==> config.mk <==
export PLATFORM = ihp-sg13g2
export DESIGN_NAME = sprite_line_renderer_flat
export DESIGN_NICKNAME = d
export VERILOG_FILES = /design/src/rtl/sprite_line_renderer_if.sv /design/src/rtl/sprite_line_renderer.sv /design/src/flat_wrapper.sv
export SDC_FILE = /design/constraint.sdc
export NUM_CORES = 1
export LEC_CHECK = 0
export BUFFER_PORTS_ARGS = -buffer_cell sg13g2_buf_2
export CORE_MARGIN = 25
export CORE_UTILIZATION = 55
export CTS_CLUSTER_DIAMETER = 80
export DETAILED_ROUTE_END_ITERATION = 10
export PLACE_DENSITY = 0.83
export SLEW_MARGIN = 5
export SYNTH_ARGS = -nofsm -noshare
export SYNTH_HDL_FRONTEND = slang
export SYNTH_SLANG_ARGS = --single-unit
==> constraint.sdc <==
create_clock -name clk -period 1.75 [get_ports clk]
set_clock_uncertainty 0.2 [all_clocks]
set_input_delay 0.175 -clock clk [delete_from_list [all_inputs] [get_ports clk]]
set_output_delay 0.175 -clock clk [all_outputs]
set_load 0.005 [all_outputs]
==> src/rtl/sprite_line_renderer_if.sv <==
// Memory-side bus of the sprite line renderer: sprite attribute RAM,
// VRAM fetch handshake and the line buffer render port.
interface sprite_line_renderer_if;
    logic [5:0]  spr_sel;
    logic [8:0]  spr_x;
    logic [7:0]  spr_y;
    logic [8:0]  spr_tile;
    logic [1:0]  spr_pal;
    logic        spr_hflip;
    logic        spr_vflip;
    logic        spr_prio;
    logic        spr_enable;
    logic        spr_h16;

    logic        vram_req;
    logic [12:0] vram_addr;
    logic        vram_ack;
    logic [15:0] vram_rddata;

    logic [8:0]  lb_idx;
    logic [7:0]  lb_wrdata;
    logic        lb_wren;
    logic [7:0]  lb_rddata;

    modport master (
        output spr_sel,
        input  spr_x, spr_y, spr_tile, spr_pal,
        input  spr_hflip, spr_vflip, spr_prio, spr_enable, spr_h16,
        output vram_req, vram_addr,
        input  vram_ack, vram_rddata,
        output lb_idx, lb_wrdata, lb_wren,
        input  lb_rddata
    );

    modport slave (
        input  spr_sel,
        output spr_x, spr_y, spr_tile, spr_pal,
        output spr_hflip, spr_vflip, spr_prio, spr_enable, spr_h16,
        input  vram_req, vram_addr,
        output vram_ack, vram_rddata,
        input  lb_idx, lb_wrdata, lb_wren,
        output lb_rddata
    );
endinterface

==> src/rtl/sprite_line_renderer.sv <==
// Scans the sprite table for one scanline, fetches one 4bpp pattern row per
// hit sprite and read-modify-writes its pixels into the back line buffer.
module sprite_line_renderer #(
    parameter int NUM_SPRITES = 64
) (
    input  logic                          clk,
    input  logic                          reset,
    input  logic                          start,
    input  logic [7:0]                    line,
    output logic                          busy,
    output logic                          done,
    sprite_line_renderer_if.master        bus
);

    typedef enum logic [2:0] {
        S_IDLE,
        S_ATTR,
        S_EVAL,
        S_FETCH0,
        S_FETCH1,
        S_PIX_RD,
        S_PIX_WR,
        S_DONE
    } state_t;

    state_t      state_reg;
    logic [7:0]  line_reg;
    logic [5:0]  idx_reg;
    logic [2:0]  pix_reg;
    logic [8:0]  x_reg;
    logic [1:0]  pal_reg;
    logic        hflip_reg;
    logic        prio_reg;
    logic [15:0] word0_reg;
    logic [15:0] word1_reg;
    logic        busy_reg;
    logic        done_reg;
    logic        vram_req_reg;
    logic [12:0] vram_addr_reg;
    logic [8:0]  lb_idx_reg;

    // Sprite evaluation against the target line (valid in EVAL)
    logic [7:0]  dy;
    logic        hit;
    logic [3:0]  row_sel;
    logic [12:0] fetch_base;
    logic        last_sprite;

    always_comb begin
        dy         = line_reg - bus.spr_y;
        hit        = bus.spr_enable && (dy < (bus.spr_h16 ? 8'd16 : 8'd8));
        row_sel    = bus.spr_vflip ? ((bus.spr_h16 ? 4'd15 : 4'd7) - dy[3:0]) : dy[3:0];
        if (!bus.spr_h16) begin
            row_sel[3] = 1'b0;
        end
        fetch_base = ((13'(bus.spr_tile) + 13'(row_sel[3])) << 4)
                   | {9'd0, row_sel[2:0], 1'b0};
        last_sprite = (idx_reg == 6'(NUM_SPRITES - 1));
    end

    // Pattern row split into its eight 4-bit pixels, pixel 0 in the top nibble
    logic [31:0] pattern_row;
    logic [3:0]  pattern_nib [8];
    assign pattern_row = {word0_reg, word1_reg};

    generate
        for (genvar gi = 0; gi < 8; gi++) begin : g_nib
            assign pattern_nib[gi] = pattern_row[31 - 4*gi -: 4];
        end
    endgenerate

    logic [2:0] pat_sel;
    logic [3:0] colour;
    logic       wr_ok;

    always_comb begin
        pat_sel = hflip_reg ? (3'd7 - pix_reg) : pix_reg;
        colour  = pattern_nib[pat_sel];
        wr_ok   = (state_reg == S_PIX_WR) && (colour != 4'd0) && !bus.lb_rddata[6]
                && (prio_reg || !bus.lb_rddata[7]);
    end

    // The write decision needs the line buffer byte read back in this very
    // cycle, so the write strobe and data are decoded rather than registered.
    assign bus.lb_wren   = wr_ok;
    assign bus.lb_wrdata = wr_ok ? {bus.lb_rddata[7], 1'b1, pal_reg, colour} : 8'd0;

    logic unused_lb_bits;
    assign unused_lb_bits = ^bus.lb_rddata[5:0];

    assign busy          = busy_reg;
    assign done          = done_reg;
    assign bus.spr_sel   = idx_reg;
    assign bus.vram_req  = vram_req_reg;
    assign bus.vram_addr = vram_addr_reg;
    assign bus.lb_idx    = lb_idx_reg;

    always_ff @(posedge clk) begin
        if (reset) begin
            state_reg     <= S_IDLE;
            line_reg      <= 8'd0;
            idx_reg       <= 6'd0;
            pix_reg       <= 3'd0;
            x_reg         <= 9'd0;
            pal_reg       <= 2'd0;
            hflip_reg     <= 1'b0;
            prio_reg      <= 1'b0;
            word0_reg     <= 16'd0;
            word1_reg     <= 16'd0;
            busy_reg      <= 1'b0;
            done_reg      <= 1'b0;
            vram_req_reg  <= 1'b0;
            vram_addr_reg <= 13'd0;
            lb_idx_reg    <= 9'd0;
        end else begin
            done_reg <= 1'b0;
            case (state_reg)
                S_IDLE: begin
                    if (start) begin
                        line_reg  <= line;
                        idx_reg   <= 6'd0;
                        busy_reg  <= 1'b1;
                        state_reg <= S_ATTR;
                    end
                end
                S_ATTR: begin
                    state_reg <= S_EVAL;
                end
                S_EVAL: begin
                    if (hit) begin
                        x_reg         <= bus.spr_x;
                        pal_reg       <= bus.spr_pal;
                        hflip_reg     <= bus.spr_hflip;
                        prio_reg      <= bus.spr_prio;
                        vram_req_reg  <= 1'b1;
                        vram_addr_reg <= fetch_base;
                        state_reg     <= S_FETCH0;
                    end else if (last_sprite) begin
                        done_reg  <= 1'b1;
                        state_reg <= S_DONE;
                    end else begin
                        idx_reg   <= idx_reg + 6'd1;
                        state_reg <= S_ATTR;
                    end
                end
                S_FETCH0: begin
                    if (bus.vram_ack) begin
                        word0_reg     <= bus.vram_rddata;
                        vram_addr_reg <= vram_addr_reg | 13'd1;
                        state_reg     <= S_FETCH1;
                    end
                end
                S_FETCH1: begin
                    if (bus.vram_ack) begin
                        word1_reg    <= bus.vram_rddata;
                        vram_req_reg <= 1'b0;
                        pix_reg      <= 3'd0;
                        lb_idx_reg   <= x_reg;
                        state_reg    <= S_PIX_RD;
                    end
                end
                S_PIX_RD: begin
                    state_reg <= S_PIX_WR;
                end
                S_PIX_WR: begin
                    if (pix_reg == 3'd7) begin
                        if (last_sprite) begin
                            done_reg  <= 1'b1;
                            state_reg <= S_DONE;
                        end else begin
                            idx_reg   <= idx_reg + 6'd1;
                            state_reg <= S_ATTR;
                        end
                    end else begin
                        // 9-bit sum wraps past the right edge back to pixel 0
                        pix_reg    <= pix_reg + 3'd1;
                        lb_idx_reg <= x_reg + {6'd0, pix_reg} + 9'd1;
                        state_reg  <= S_PIX_RD;
                    end
                end
                S_DONE: begin
                    busy_reg  <= 1'b0;
                    state_reg <= S_IDLE;
                end
                default: begin
                    state_reg <= S_IDLE;
                end
            endcase
        end
    end

endmodule

==> src/flat_wrapper.sv <==
// flat-port wrapper written by rule: the top's interface ports become plain ports
module sprite_line_renderer_flat 
#(
    parameter int NUM_SPRITES = 64
)
  (clk, reset, start, line, busy, done, bus_spr_sel, bus_spr_x, bus_spr_y, bus_spr_tile, bus_spr_pal, bus_spr_hflip, bus_spr_vflip, bus_spr_prio, bus_spr_enable, bus_spr_h16, bus_vram_req, bus_vram_addr, bus_vram_ack, bus_vram_rddata, bus_lb_idx, bus_lb_wrdata, bus_lb_wren, bus_lb_rddata);
  sprite_line_renderer_if bus_i ();
  input  logic clk;
  input  logic reset;
  input  logic start;
  input  logic [7:0] line;
  output logic busy;
  output logic done;
  output wire logic [$bits(bus_i.spr_sel)-1:0] bus_spr_sel;
  input wire logic [$bits(bus_i.spr_x)-1:0] bus_spr_x;
  input wire logic [$bits(bus_i.spr_y)-1:0] bus_spr_y;
  input wire logic [$bits(bus_i.spr_tile)-1:0] bus_spr_tile;
  input wire logic [$bits(bus_i.spr_pal)-1:0] bus_spr_pal;
  input wire logic [$bits(bus_i.spr_hflip)-1:0] bus_spr_hflip;
  input wire logic [$bits(bus_i.spr_vflip)-1:0] bus_spr_vflip;
  input wire logic [$bits(bus_i.spr_prio)-1:0] bus_spr_prio;
  input wire logic [$bits(bus_i.spr_enable)-1:0] bus_spr_enable;
  input wire logic [$bits(bus_i.spr_h16)-1:0] bus_spr_h16;
  output wire logic [$bits(bus_i.vram_req)-1:0] bus_vram_req;
  output wire logic [$bits(bus_i.vram_addr)-1:0] bus_vram_addr;
  input wire logic [$bits(bus_i.vram_ack)-1:0] bus_vram_ack;
  input wire logic [$bits(bus_i.vram_rddata)-1:0] bus_vram_rddata;
  output wire logic [$bits(bus_i.lb_idx)-1:0] bus_lb_idx;
  output wire logic [$bits(bus_i.lb_wrdata)-1:0] bus_lb_wrdata;
  output wire logic [$bits(bus_i.lb_wren)-1:0] bus_lb_wren;
  input wire logic [$bits(bus_i.lb_rddata)-1:0] bus_lb_rddata;
  assign bus_spr_sel = bus_i.spr_sel;
  assign bus_i.spr_x = bus_spr_x;
  assign bus_i.spr_y = bus_spr_y;
  assign bus_i.spr_tile = bus_spr_tile;
  assign bus_i.spr_pal = bus_spr_pal;
  assign bus_i.spr_hflip = bus_spr_hflip;
  assign bus_i.spr_vflip = bus_spr_vflip;
  assign bus_i.spr_prio = bus_spr_prio;
  assign bus_i.spr_enable = bus_spr_enable;
  assign bus_i.spr_h16 = bus_spr_h16;
  assign bus_vram_req = bus_i.vram_req;
  assign bus_vram_addr = bus_i.vram_addr;
  assign bus_i.vram_ack = bus_vram_ack;
  assign bus_i.vram_rddata = bus_vram_rddata;
  assign bus_lb_idx = bus_i.lb_idx;
  assign bus_lb_wrdata = bus_i.lb_wrdata;
  assign bus_lb_wren = bus_i.lb_wren;
  assign bus_i.lb_rddata = bus_lb_rddata;
  sprite_line_renderer #(.NUM_SPRITES(NUM_SPRITES)) u_core (.clk(clk), .reset(reset), .start(start), .line(line), .busy(busy), .done(done), .bus(bus_i));
endmodule
Word-level counts from Yosys, hierarchy flattened. Index checks and enable logic that the tools add are counted. Widths: inputs -> output; s select.

Magnitude comparators: 2. Multiplexer cells: 39. Eq/ne operators: 16. $add $sub $neg: 8. Bitwise logic cells: 3. Reduce and logical (&&, ||, !) cells: 25.

Operators with widths (number): $mux 3 (9); $pmux 13 s2 (1); $mux 6 (4); $pmux 3 s8 (1); $mux 9 (2); $pmux 6 s3 (1); $pmux 9 s2 (1); $mux 4 (4); $eq 3x3->1 const B (5); $reduce_and 3->1 (5); $mux 13 (1); $or 13x4->13 (1); $bmux 4 s3 (1); $ne 2x2->1 const B (6); $reduce_and 2->1 (5); $add 9x1->9 (1); $add 9x1->9 const B (1); $add 9x3->9 (1); $lt 8x8->1 (1); $mux 1 (8); $mux 8 (1); $reduce_bool 2->1 (4); $sub 8x8->8 (1); $add 6x1->6 const B (1); 20 further kinds (27).

Register bits after elaboration: 90. Output and inout bits: 40. Input bits: 69. Logic and storage cells: 109.

Depth between registers and ports, before layout. Gate-level depths: netlist of the first run.

Depth in word-level cells: 11. Gate-level depth with buffers: 10. Depth with buffers taken out: 7.

Worst setup path before layout of the first run. No wires, ideal clock.

Path kind: register to output. Start point: reg u_core.pix_reg[0]. End point: out bus_lb_wrdata[4]. Cell stages (with the launch flop): 8. Setup slack: 153 ps. Arrival: 1222 ps. Path buffers: 2. Path through: dfrbpq_1 -> buf_1 -> buf_4 -> mux4_1 -> mux4_1 -> nor4_1 -> nor2b_1 -> and2_1.

Longest elaborated chain between the ends: 11.

Ends and longest elaborated chain: start, declared (line sprite_line_renderer.sv:29) `logic [2:0] pix_reg;`; start signal, assigned (line sprite_line_renderer.sv:176) `pix_reg <= pix_reg + 3'd1;`; $sub 3x3->3 (line sprite_line_renderer.sv:77) `pat_sel = hflip_reg ? (3'd7 - pix_reg) : pix_reg;`; $mux 3 * (line sprite_line_renderer.sv:77); $not 3->4 (not written as such) * (line sprite_line_renderer.sv:78) `colour = pattern_nib[pat_sel];`; $bmux 4 s3 * (line sprite_line_renderer.sv:78); $mux 4 (not written as such) * (2 in series) (line sprite_line_renderer.sv:78); $reduce_bool 4->1 * (line sprite_line_renderer.sv:79) `wr_ok = (state_reg == S_PIX_WR) && (colour != 4'd0) && !bus.lb_rddata[6]`; $logic_and 1x1->1 * (2 in series) (line sprite_line_renderer.sv:79); $logic_and 1x1->1 * (line sprite_line_renderer.sv:80) `&& (prio_reg || !bus.lb_rddata[7]);`; net bus_lb_wren (line flat_wrapper.sv:30) `output wire logic [$bits(bus_i.lb_wren)-1:0] bus_lb_wren;`; $mux 8 * (line sprite_line_renderer.sv:86) `assign bus.lb_wrdata = wr_ok ? {bus.lb_rddata[7], 1'b1, pal_reg, colour} : 8'd0;`; end, declared (line flat_wrapper.sv:29) `output wire logic [$bits(bus_i.lb_wrdata)-1:0] bus_lb_wrdata;`.

The timed path passes the listed nets; every way through them passes the cells marked *. The select of a mux whose other input is x is not followed.

Final worst setup path of the first run.
Start point: reg u_core.pix_reg[0]. End point: out bus_lb_wrdata[5].

Longest elaborated chain between the ends: 11.

Ends and longest elaborated chain (line): $sub 3x3->3 (sprite_line_renderer.sv:77); $mux 3 * (sprite_line_renderer.sv:77); $not 3->4 (not written as such) * (sprite_line_renderer.sv:78); $bmux 4 s3 * (sprite_line_renderer.sv:78); $mux 4 (not written as such) * (2 in series) (sprite_line_renderer.sv:78); $reduce_bool 4->1 * (sprite_line_renderer.sv:79); $logic_and 1x1->1 * (2 in series) (sprite_line_renderer.sv:79); $logic_and 1x1->1 * (sprite_line_renderer.sv:80); $mux 8 * (sprite_line_renderer.sv:86).

Every way passes the cells marked *; elsewhere a longest branch is shown, timed or not. The select of a mux whose other input is x is not followed.

==> summary.txt, run 1 <==
Worst setup path
  – Crit path DAT: 1600 ps
  – Critical Path Fanout Max: 5
  – CP endpoint kind: output port
  – Element type at the critical path start: flip-flop
  – CP required: 1370 ps
  – Critical path class: flip-flop to output port

CTS
  – Clock Sinks: 90
  – CTS Root Cell: buf_4
  – Worst skew pair latency: 340 ps
  – Clk slew on worst S/H paths: 40 ps
  – H-tree Lvls: 4
  – Clock tree buffer depth: 2
  – Inserted Clock Buffers: 17
  – TritonCTS clock tree: built

Global routing
  – GRT overflow: 0
  – Initial antenna violation count: 0
  – Overall global routing resource usage: 0.0891
  – First-pass GRT wire length: 35.1 mm
  – Largest net degree at the start of global routing: 17
  – Vias in the first global route: 5239

Cells and area
  – Utilization after layout: 0.761
  – Syn-to-layout area delta: 34.9%
  – Fillers: 720
  – N_diodes: 0
  – Register area: 4420 um^2
  – Multi-input gate area: 5000 um^2
  – Fin nets: 988
  – Share of cells above drive strength 1: 0.249
  – Post-Layout Cell Count: 923

Timing
  – Worst-margin pin slew: 283 ps
  – Max-slew headroom: 0.887
  – RSZ-0062 raised after global routing: true
  – Final period util: 1.13
  – Hold_ws: 51.7 ps
  – Endpoints failing setup: 41
  – Setup slack after layout: -226 ps
  – Fmax achieved: 506 MHz
  – Pins over their fanout limit: 1
  – Crit path time final: 1980 ps
  – Final Hold Viols: 0
  – Final Max Tran Viols: 0

Routing
  – WL Metal4: 1.01 mm
  – Via/cell ratio: 5.77
  – Residual DRC count: 0
  – Final wirelength: 22.3 mm
  – DR WL Metal3: 8.60 mm
  – Final ANT Viol Nets: 0
  – Routed len/inst: 24.2 um
  – Routed length on Metal2: 12.7 mm
  – Routed via count: 5328
  – DR iter-0 viols: 438
  – Drt pass-1 iters: 4

Floorplanning
  – Core Area: 17700 um^2
  – Tapcells: 0
  – Full die area: 34100 um^2
  – I/O pins: 109
  – Die H: 185 um
  – Row cnt: 35
  – Die X: 185 um
  – Initial Util: 0.564

Synthesis
  – Yosys top cell by area: dfrbpq_1
  – Predominant post-synthesis flop cell: dfrbpq_1
  – Synth Instances: 605
  – YS warnings: 1
  – Synth area leaders: dfrbpq_1, nand2_1, mux4_1
  – Avg Inst Size Synth: 16.5 um^2
  – Netlist cell types: 39
  – Sequential fraction of the synthesis area: 0.441
  – Mapped Area: 9990 um^2
  – Synth top area share: 0.441
  – Count leader, synth: nand2_1
  – #FFs+latches synth: 90
  – Post-synth top cells: nand2_1, dfrbpq_1, a21oi_1

Min path
  – Hold Path Class: primary input to flip-flop

Outcome
  – Outcome: finished, violations left
  – Failing checks: fanout limit, setup timing

Job
  – Max Cap Violations: 0

Power and ir drop
  – Pwr/cell area: 329 nW/um^2
  – Max VDD drop: 0.00875 V
  – Leakage: 370 nW

Placement
  – Dpl ws: -143 ps
  – Post-DP HPWL: 16.7 mm
  – I/O Buffers: 102
  – Placed insts: 831
  – GPL Wtd Cong: 0.524
-- metal layers --
layer   vias to the layer above  share of wire  track usage
Metal4                        0          0.045      0.00146
Metal5                        -              0            0
Metal2                     2416           0.57        0.250
Metal1                     2721              -            -
Metal3                      191           0.39        0.120
-- final timing paths --
path                        startpoint                 endpoint  slack (ps)  cells after the start
setup / recovery     u_core.pix_reg[0]         bus_lb_wrdata[5]        -230                      9
hold / removal            bus_spr_y[0]  u_core.bus.vram_addr[1]          50                      6
setup reg to reg    u_core.line_reg[1]          u_core.x_reg[2]         -90                     10
hold reg to reg   u_core.bus.lb_idx[1]     u_core.bus.lb_idx[1]          90                      2
-- cell type report --
cell class	instances	area share
clock buffers	17	0.0291
repair buffers	254	0.216
inverters	11	0.00485
flip-flops and latches	90	0.328
multi-input cells	455	0.371
tie cells	90	0.0485
clock inverters	6	0.00242
-- logic make-up (layout without fill, tap and decap cells) --
kind of cell,after synthesis,in the layout,share of synthesized area
and+or+nand+nor,267,267,0.237
AOI/OAI and AO/OA,138,138,0.141
DFF,90,90,0.441
buffers and inverters,59,288,0.0668
xor gates and xnor gates,31,31,0.0450
muxes,19,19,0.0685
other,1,90,0.000726
-- critical path, cell delays in order (launching register included) --
cell      delay (ps)
dfrbpq_2         230
buf_8            100
buf_2             80
mux4_1           220
mux4_1           220
nor4_2           130
nor2b_1           60
buf_4             90
and2_1            70
buf_2             80
-- repair_timing --
item / CTS / global route
hold buffers: 49 / 0
setup endpoints to repair: 54 / 54
pin swaps: 22 / 16
hold endpoints to repair: 65 / 0
setup buffers: 12 / 12
resized for setup: 29 / 26
-- cells in the final DEF (no fill, tap or decap), types with 15 or more instances in the layout --
cell type,count
a21oi_1,64
nand2_1,111
a21oi_2,26
buf_1,63
o21ai_1,38
buf_2,120
xor2_1,15
buf_8,30
inv_1,16
mux4_1,17
dlygate4sd3_1,49
tiehi,90
nand2_2,30
nor2_1,20
xnor2_1,16
nor2b_1,18
dfrbpq_1,86
-- metrics by stage --
| step | total power [W] | setup TNS [ps] | cell area [um^2] |
|---|---|---|---|
| after CTS | 0.00444 | -2190 | 13200 |
| after detailed placement | 0.00314 | -3800 | 11800 |
| after global placement | 0.00313 | -256 | 11800 |
| after floorplan | 0.00303 | 0 | 10600 |
| after global routing | 0.00458 | -6730 | 13500 |
| final | 0.00444 | -2910 | 13500 |
-- power breakdown --
part / internal, W / switching, W / total [W]
combinational: 0.000186 / 0.000190 / 0.000376
clock: 0.000700 / 0.000530 / 0.00123
sequential: 0.00281 / 0.0000159 / 0.00283
Note: power is estimated with default switching activity, not from simulation.
==> run 2: changes to the inputs <==
Settings changed: PLACE_DENSITY 0.83 to not set, PLACE_DENSITY_LB_ADDON set to 0.25.
==> summary.txt, run 2 (same netlist as run 1, synthesis figures left out) <==
Floorplanning
  – Die X: 185 um (unchanged)
  – I/O pins: 109 (unchanged)
  – Die H: 185 um (unchanged)
  – Core Area: 17700 um^2 (unchanged)
  – Full die area: 34100 um^2 (unchanged)
  – Initial Util: 0.564 (unchanged)
  – Tapcells: 0 (unchanged)
  – Row cnt: 35 (unchanged)

Timing
  – Fin Setup TNS: -2700 ps (+209 ps)
  – Final Max Tran Viols: 0 (unchanged)
  – Endpoints failing setup: 39 (-4.9%)
  – Crit path time final: 2040 ps (+59.6 ps)
  – Setup slack after layout: -286 ps (-59.6 ps)
  – Worst-margin pin slew: 374 ps (+91.0 ps)
  – Fmax achieved: 491 MHz (-2.9%)
  – Final period util: 1.16 (+0.0341)
  – Final Hold Viols: 0 (unchanged)
  – RSZ-0062 raised after global routing: true
  – Hold_ws: 28.5 ps (-23.2 ps)
  – Pins over their fanout limit: 1 (unchanged)
  – Max-slew headroom: 0.851 (-0.0363)

CTS
  – TritonCTS clock tree: built
  – Worst skew pair latency: 330 ps (about the same)
  – Inserted Clock Buffers: 17 (unchanged)
  – Clk slew on worst S/H paths: 40 ps (about the same)
  – CTS Root Cell: buf_4
  – Clock tree buffer depth: 2 (unchanged)
  – H-tree Lvls: 4 (unchanged)
  – Clock Sinks: 90 (unchanged)

Cells and area
  – Share of cells above drive strength 1: 0.255 (+0.00590)
  – Most common cell after layout, fill and taps aside: buf_2
  – Most frequent cells in the layout: buf_2, nand2_1, tiehi, dfrbpq_1, buf_1
  – Syn-to-layout area delta: 36.7%
  – N_diodes: 0 (unchanged)
  – Fin nets: 998 (+1.0%)
  – Fillers: 729 (+1.3%)

Job
  – Max Cap Violations: 0 (unchanged)

Worst setup path
  – Element type at the critical path start: flip-flop
  – CP required: 1370 ps (about the same)
  – Worst r2r src: u_core.line_reg[1]
  – Critical path class: flip-flop to output port
  – CP Cell Sequence: buf_2 > buf_8 > mux4_1 > mux4_1 > nor4_2 > nor2b_1 > buf_4 > buf_1 > buf_2
  – CP endpoint kind: output port
  – Worst path max stage delay: 240 ps (about the same)
  – Top delay family on crit path: multiplexers
  – Reg2reg path depth: 9 (-1)
  – Reg2reg setup slack: -60 ps (+30 ps)
  – Reg-to-reg critical path endpoint: u_core.bus.vram_addr[4]
  – Crit path buf inv count: 5 (+1)
  – Critical Path Fanout Max: 8 (+3)
  – Crit path DAT: 1660 ps (+60 ps)
  – Critical Path Slowest Stage Cell: mux4_1

Global routing
  – Largest net degree at the start of global routing: 17 (unchanged)
  – First-pass GRT wire length: 35.0 mm (-0.45%)
  – Vias in the first global route: 5254 (+0.29%)
  – Overall global routing resource usage: 0.0884 (-0.000725)
  – Initial antenna violation count: 0 (unchanged)
  – GRT overflow: 0 (unchanged)

Min path
  – Hold depth: 5 (-1)
  – WHS Endpoint: u_core.busy
  – Hold Path Class: primary input to flip-flop
  – Hold_sp: start

Power and ir drop
  – Overall power: 0.00444 W (about the same)
  – Pwr/cell area: 325 nW/um^2 (-1.3%)
  – Max VDD drop: 0.00714 V (-18%)
  – Leakage: 360 nW (-2.7%)

Routing
  – Final ANT Viol Nets: 0 (unchanged)
  – Routed len/inst: 24.5 um (+1.5%)
  – Via/cell ratio: 5.73 (-0.68%)
  – Residual DRC count: 0 (unchanged)
  – Routed via count: 5349 (+0.39%)
  – DR iter-0 viols: 320 (-27%)
  – Drt pass-1 iters: 5 (+1)
  – Final wirelength: 22.9 mm (+2.6%)

Outcome
  – Outcome: finished, violations left
  – Failing checks: fanout limit, setup timing

Placement
  – Post-DP HPWL: 16.5 mm (-1.3%)
  – GPL Wtd Cong: 0.537 (+2.4%)
  – I/O Buffers: 102 (unchanged)
[run 2: cell type report]
class,count,area (um^2),share of cell area
Multi-Input combinational cell,455,5020,0.368
Clock buffer,17,392,0.0287
Tie cell,90,653,0.0478
Sequential cell,90,4410,0.323
Timing Repair Buffer,264,3080,0.225
Clock inverter,6,32.7,0.00239
Inverter,11,65.3,0.00478
[run 2: layer usage]
layer / wire length [um] / track usage
Metal2: 13100 / 0.243
Metal3: 8860 / 0.123
Metal4: 987 / 0.000927
Metal5: 0 / 0
[run 2: worst max path at each step]
stage	end	start	slack, ps	cells past startpoint
after floorplan	bus_lb_wrdata[4]	u_core.pix_reg[0]	150	7
after global placement	u_core.hflip_reg	bus_spr_y[0]	-50	11
after detailed placement	u_core.x_reg[2]	bus_spr_y[0]	-100	11
after CTS	bus_lb_wrdata[4]	u_core.pix_reg[0]	-260	10
after global routing	bus_lb_wrdata[4]	u_core.pix_reg[2]	-420	10
final	bus_lb_wren	u_core.pix_reg[2]	-290	9
[run 2: metrics by stage]
stage                     instances   util  area [um^2]  worst slack (ps)
after floorplan                 694      -        10600               153
after global placement          835  0.666        11800             -49.4
after detailed placement        835  0.666        11800              -104
after global routing            933  0.771        13700              -421
after CTS                       914  0.741        13100              -261
final                           933  0.771        13700              -286
[run 2: report_power, final]
group | internal, W | switching (W) | total [W]
combinational | 0.000188 | 0.000194 | 0.000382
clock | 0.000699 | 0.000528 | 0.00123
sequential | 0.00281 | 0.0000143 | 0.00283
total | 0.00370 | 0.000737 | 0.00444
[run 2: what timing repair did]
item                       CTS  global route
gates resized for setup     11            54
setup endpoints to repair   33            46
setup buffers               15            20
hold endpoints to repair    68             0
hold buffers                47             0
pin swaps                   10            26
[run 2: tightest hold or removal path: stages]
cell,delay [ps]
buf_2,60
nand2b_1,90
o21ai_1,80
a22oi_1,90
nor2_1,40
==> run 3: changes to the inputs <==
Settings changed: ABC_AREA set to 1, CTS_BUF_LIST set to sg13g2_buf_4 sg13g2_buf_8 sg13g2_buf_16.
==> summary.txt, run 3 <==
Outcome
  – Outcome: finished, violations left
  – Failing checks: fanout limit, setup timing

Placement
  – Post-DP HPWL: 15.3 mm (-7.1%)
  – GPL Wtd Cong: 0.558 (+4.0%)
  – I/O Buffers: 102 (unchanged)
  – Placed cell area: 10700 um^2 (-9.1%)
  – Dpl ws: -86.9 ps (+16.6 ps)
  – Placed insts: 840 (+0.60%)

Worst setup path
  – Critical Path Fanout Max: 5 (-3)
  – CP endpoint kind: output port
  – Crit path buf inv count: 4 (-1)
  – CP required: 1370 ps (about the same)
  – Element type at the critical path start: flip-flop
  – Critical path class: flip-flop to output port
  – Crit path DAT: 1810 ps (+150 ps)
  – Top delay family on crit path: simple AND/OR/NAND/NOR gates
  – Most common cell on crit path: o21ai_1
  – Worst path max stage delay: 250 ps (about the same)
  – Critical Path Slowest Stage Cell: and4_2
  – CP Cell Sequence: xor2_1 > buf_1 > inv_2 > buf_8 > a21oi_2 > o21ai_1 > nand2_1 > o21ai_1 > and4_2 > nor2_2 > and2_1 > buf_2

Timing
  – Setup slack after layout: -437 ps (-151 ps)
  – Hold_ws: 66.5 ps (+38.0 ps)
  – RSZ-0062 raised after global routing: true
  – Max-slew headroom: 0.863 (+0.0121)
  – Final Max Tran Viols: 0 (unchanged)
  – Endpoints failing setup: 45 (+15%)
  – Fmax achieved: 457 MHz (-6.9%)
  – Pins over their fanout limit: 1 (unchanged)
  – Final period util: 1.25 (+0.0863)
  – Crit path time final: 2190 ps (+151 ps)
  – Worst-margin pin slew: 344 ps (-30.3 ps)
  – Final Hold Viols: 0 (unchanged)

Routing
  – Drt pass-1 iters: 5 (unchanged)
  – Residual DRC count: 0 (unchanged)
  – Routed via count: 5417 (+1.3%)
  – Final wirelength: 23.8 mm (+4.0%)
  – Final ANT Viol Nets: 0 (unchanged)
  – Routed len/inst: 24.8 um (+1.1%)
  – Via/cell ratio: 5.64 (-1.6%)
  – DR iter-0 viols: 531 (+66%)

Global routing
  – Largest net degree at the start of global routing: 17 (unchanged)
  – First-pass GRT wire length: 34.6 mm (-1.2%)
  – Vias in the first global route: 5153 (-1.9%)
  – GRT overflow: 0 (unchanged)
  – Initial antenna violation count: 0 (unchanged)
  – Overall global routing resource usage: 0.0970 (+0.00858)

Synthesis
  – Synth top area share: 0.505 (+0.0638)
  – Mapped Area: 8730 um^2 (-13%)
  – Count leader, synth: o21ai_1
  – Synth area leaders: dfrbpq_1, o21ai_1, a21oi_1
  – Avg Inst Size Synth: 14.6 um^2 (-12%)
  – Predominant post-synthesis flop cell: dfrbpq_1
  – Netlist cell types: 30 (-23%)
  – Yosys top cell by area: dfrbpq_1
  – Post-synth top cells: o21ai_1, a21oi_1, dfrbpq_1, inv_1, nand2_1
  – Synth Instances: 599 (-0.99%)
  – #FFs+latches synth: 90 (unchanged)
  – Sequential fraction of the synthesis area: 0.505 (+0.0638)
  – YS warnings: 1 (unchanged)

Floorplanning
  – Die H: 176 um (-4.8%)
  – Die X: 176 um (-4.8%)
  – Full die area: 31000 um^2 (-9.3%)
  – Tapcells: 0 (unchanged)
  – I/O pins: 109 (unchanged)
  – Row cnt: 32 (-8.6%)
  – Core Area: 15200 um^2 (-14%)
  – Initial Util: 0.576 (+0.0121)

Cells and area
  – Most frequent cells in the layout: buf_2, o21ai_1, a21oi_1, inv_1
  – Fillers: 499 (-32%)
  – Most common cell after layout, fill and taps aside: buf_2
  – Post-Layout Cell Count: 960 (+2.9%)
  – Fin nets: 1025 (+2.7%)
  – Utilization after layout: 0.872 (+0.101)
  – Multi-input gate area: 3660 um^2 (-27%)
  – N_diodes: 0 (unchanged)
  – Register area: 4420 um^2 (about the same)
  – Final instance area: 13200 um^2 (-3.2%)
  – Share of cells above drive strength 1: 0.216 (-0.0395)
  – Syn-to-layout area delta: 51.4%

Min path
  – Hold Path Class: primary input to flip-flop

Job
  – Max Cap Violations: 0 (unchanged)

CTS
  – Clk slew on worst S/H paths: 40 ps (about the same)
  – H-tree Lvls: 4 (unchanged)
  – Clock tree buffer depth: 2 (unchanged)
  – TritonCTS clock tree: built
  – Inserted Clock Buffers: 17 (unchanged)
  – Worst skew pair latency: 460 ps (+130 ps)
  – CTS Root Cell: buf_4
  – Clock Sinks: 90 (unchanged)

Power and ir drop
  – Max VDD drop: 0.0159 V (+120%)
  – Leakage: 246 nW (-32%)
  – Pwr/cell area: 528 nW/um^2 (+63%)
## run 3: metal layers
| layer | routed length (um) | vias up | global-route usage |
|---|---|---|---|
| Metal3 | 8570 | 308 | 0.127 |
| Metal2 | 13400 | 2423 | 0.276 |
| Metal1 | - | 2684 | - |
| Metal4 | 1870 | 2 | 0.00273 |
| Metal5 | 4 | - | 0 |
## run 3: final cells by class
class	instances	share of cell area
tie cells	90	0.0494
clock buffers	17	0.0560
repair buffers	282	0.240
inverters	95	0.0406
clock inverters	6	0.00247
flip-flops and latches	90	0.334
multi-input cells	380	0.277
## run 3: logic make-up after synthesis
| kind of cell | count (synthesis) | synth area share |
|---|---|---|
| and+or+nand+nor | 126 | 0.122 |
| xor gates and xnor gates | 24 | 0.0399 |
| other | 1 | 0.000831 |
| buffers and inverters | 128 | 0.0904 |
| DFF | 90 | 0.505 |
| AOI/OAI and AO/OA | 230 | 0.242 |
## run 3: worst register-to-register path, stage delays in order, from the launching register on
cell      delay (ps)
dfrbpq_2         200
inv_4             30
nor2_2            50
buf_2             80
a21oi_2           70
nor2b_1           50
nor2b_1           80
nand2_2           80
nand2_2           40
nor2_2            40
nor4_2           160
nand3_1          190
nor2b_2          130
buf_2            120
buf_2             90
buf_8             90
buf_1             80
o21ai_1           70
a21oi_1           70
## run 3: final timing paths
path	startpoint	endpoint	slack [ps]	cells past startpoint
max reg2reg	u_core.line_reg[1]	u_core.x_reg[7]	-270	18
min	bus_vram_rddata[2]	u_core.word1_reg[2]	70	4
max	u_core.hflip_reg	bus_lb_wrdata[7]	-440	12
min reg2reg	u_core.word0_reg[7]	u_core.word0_reg[7]	100	2
## run 3: stage by stage
stage / power (W) / TNS, ps
after floorplan: 0.00409 / 0
after global placement: 0.00449 / -293
after detailed placement: 0.00456 / -1620
after CTS: 0.00685 / -2720
after global routing: 0.00728 / -14550
final: 0.00698 / -8700
## run 3: what timing repair did
item                                   in CTS  in global routing
setup endpoints to repair                  36                 47
setup buffers                              33                 19
endpoints found under the hold margin      81                  1
pin swaps                                  16                 34
hold buffers                               57                  1
resized for setup                          43                 34
## run 3: power by group
group          switching (W)  total, W  internal (W)
Clock               0.000650   0.00206       0.00141
Sequential          0.000142   0.00338       0.00324
Combinational       0.000827   0.00154      0.000716
Total                0.00162   0.00698       0.00536
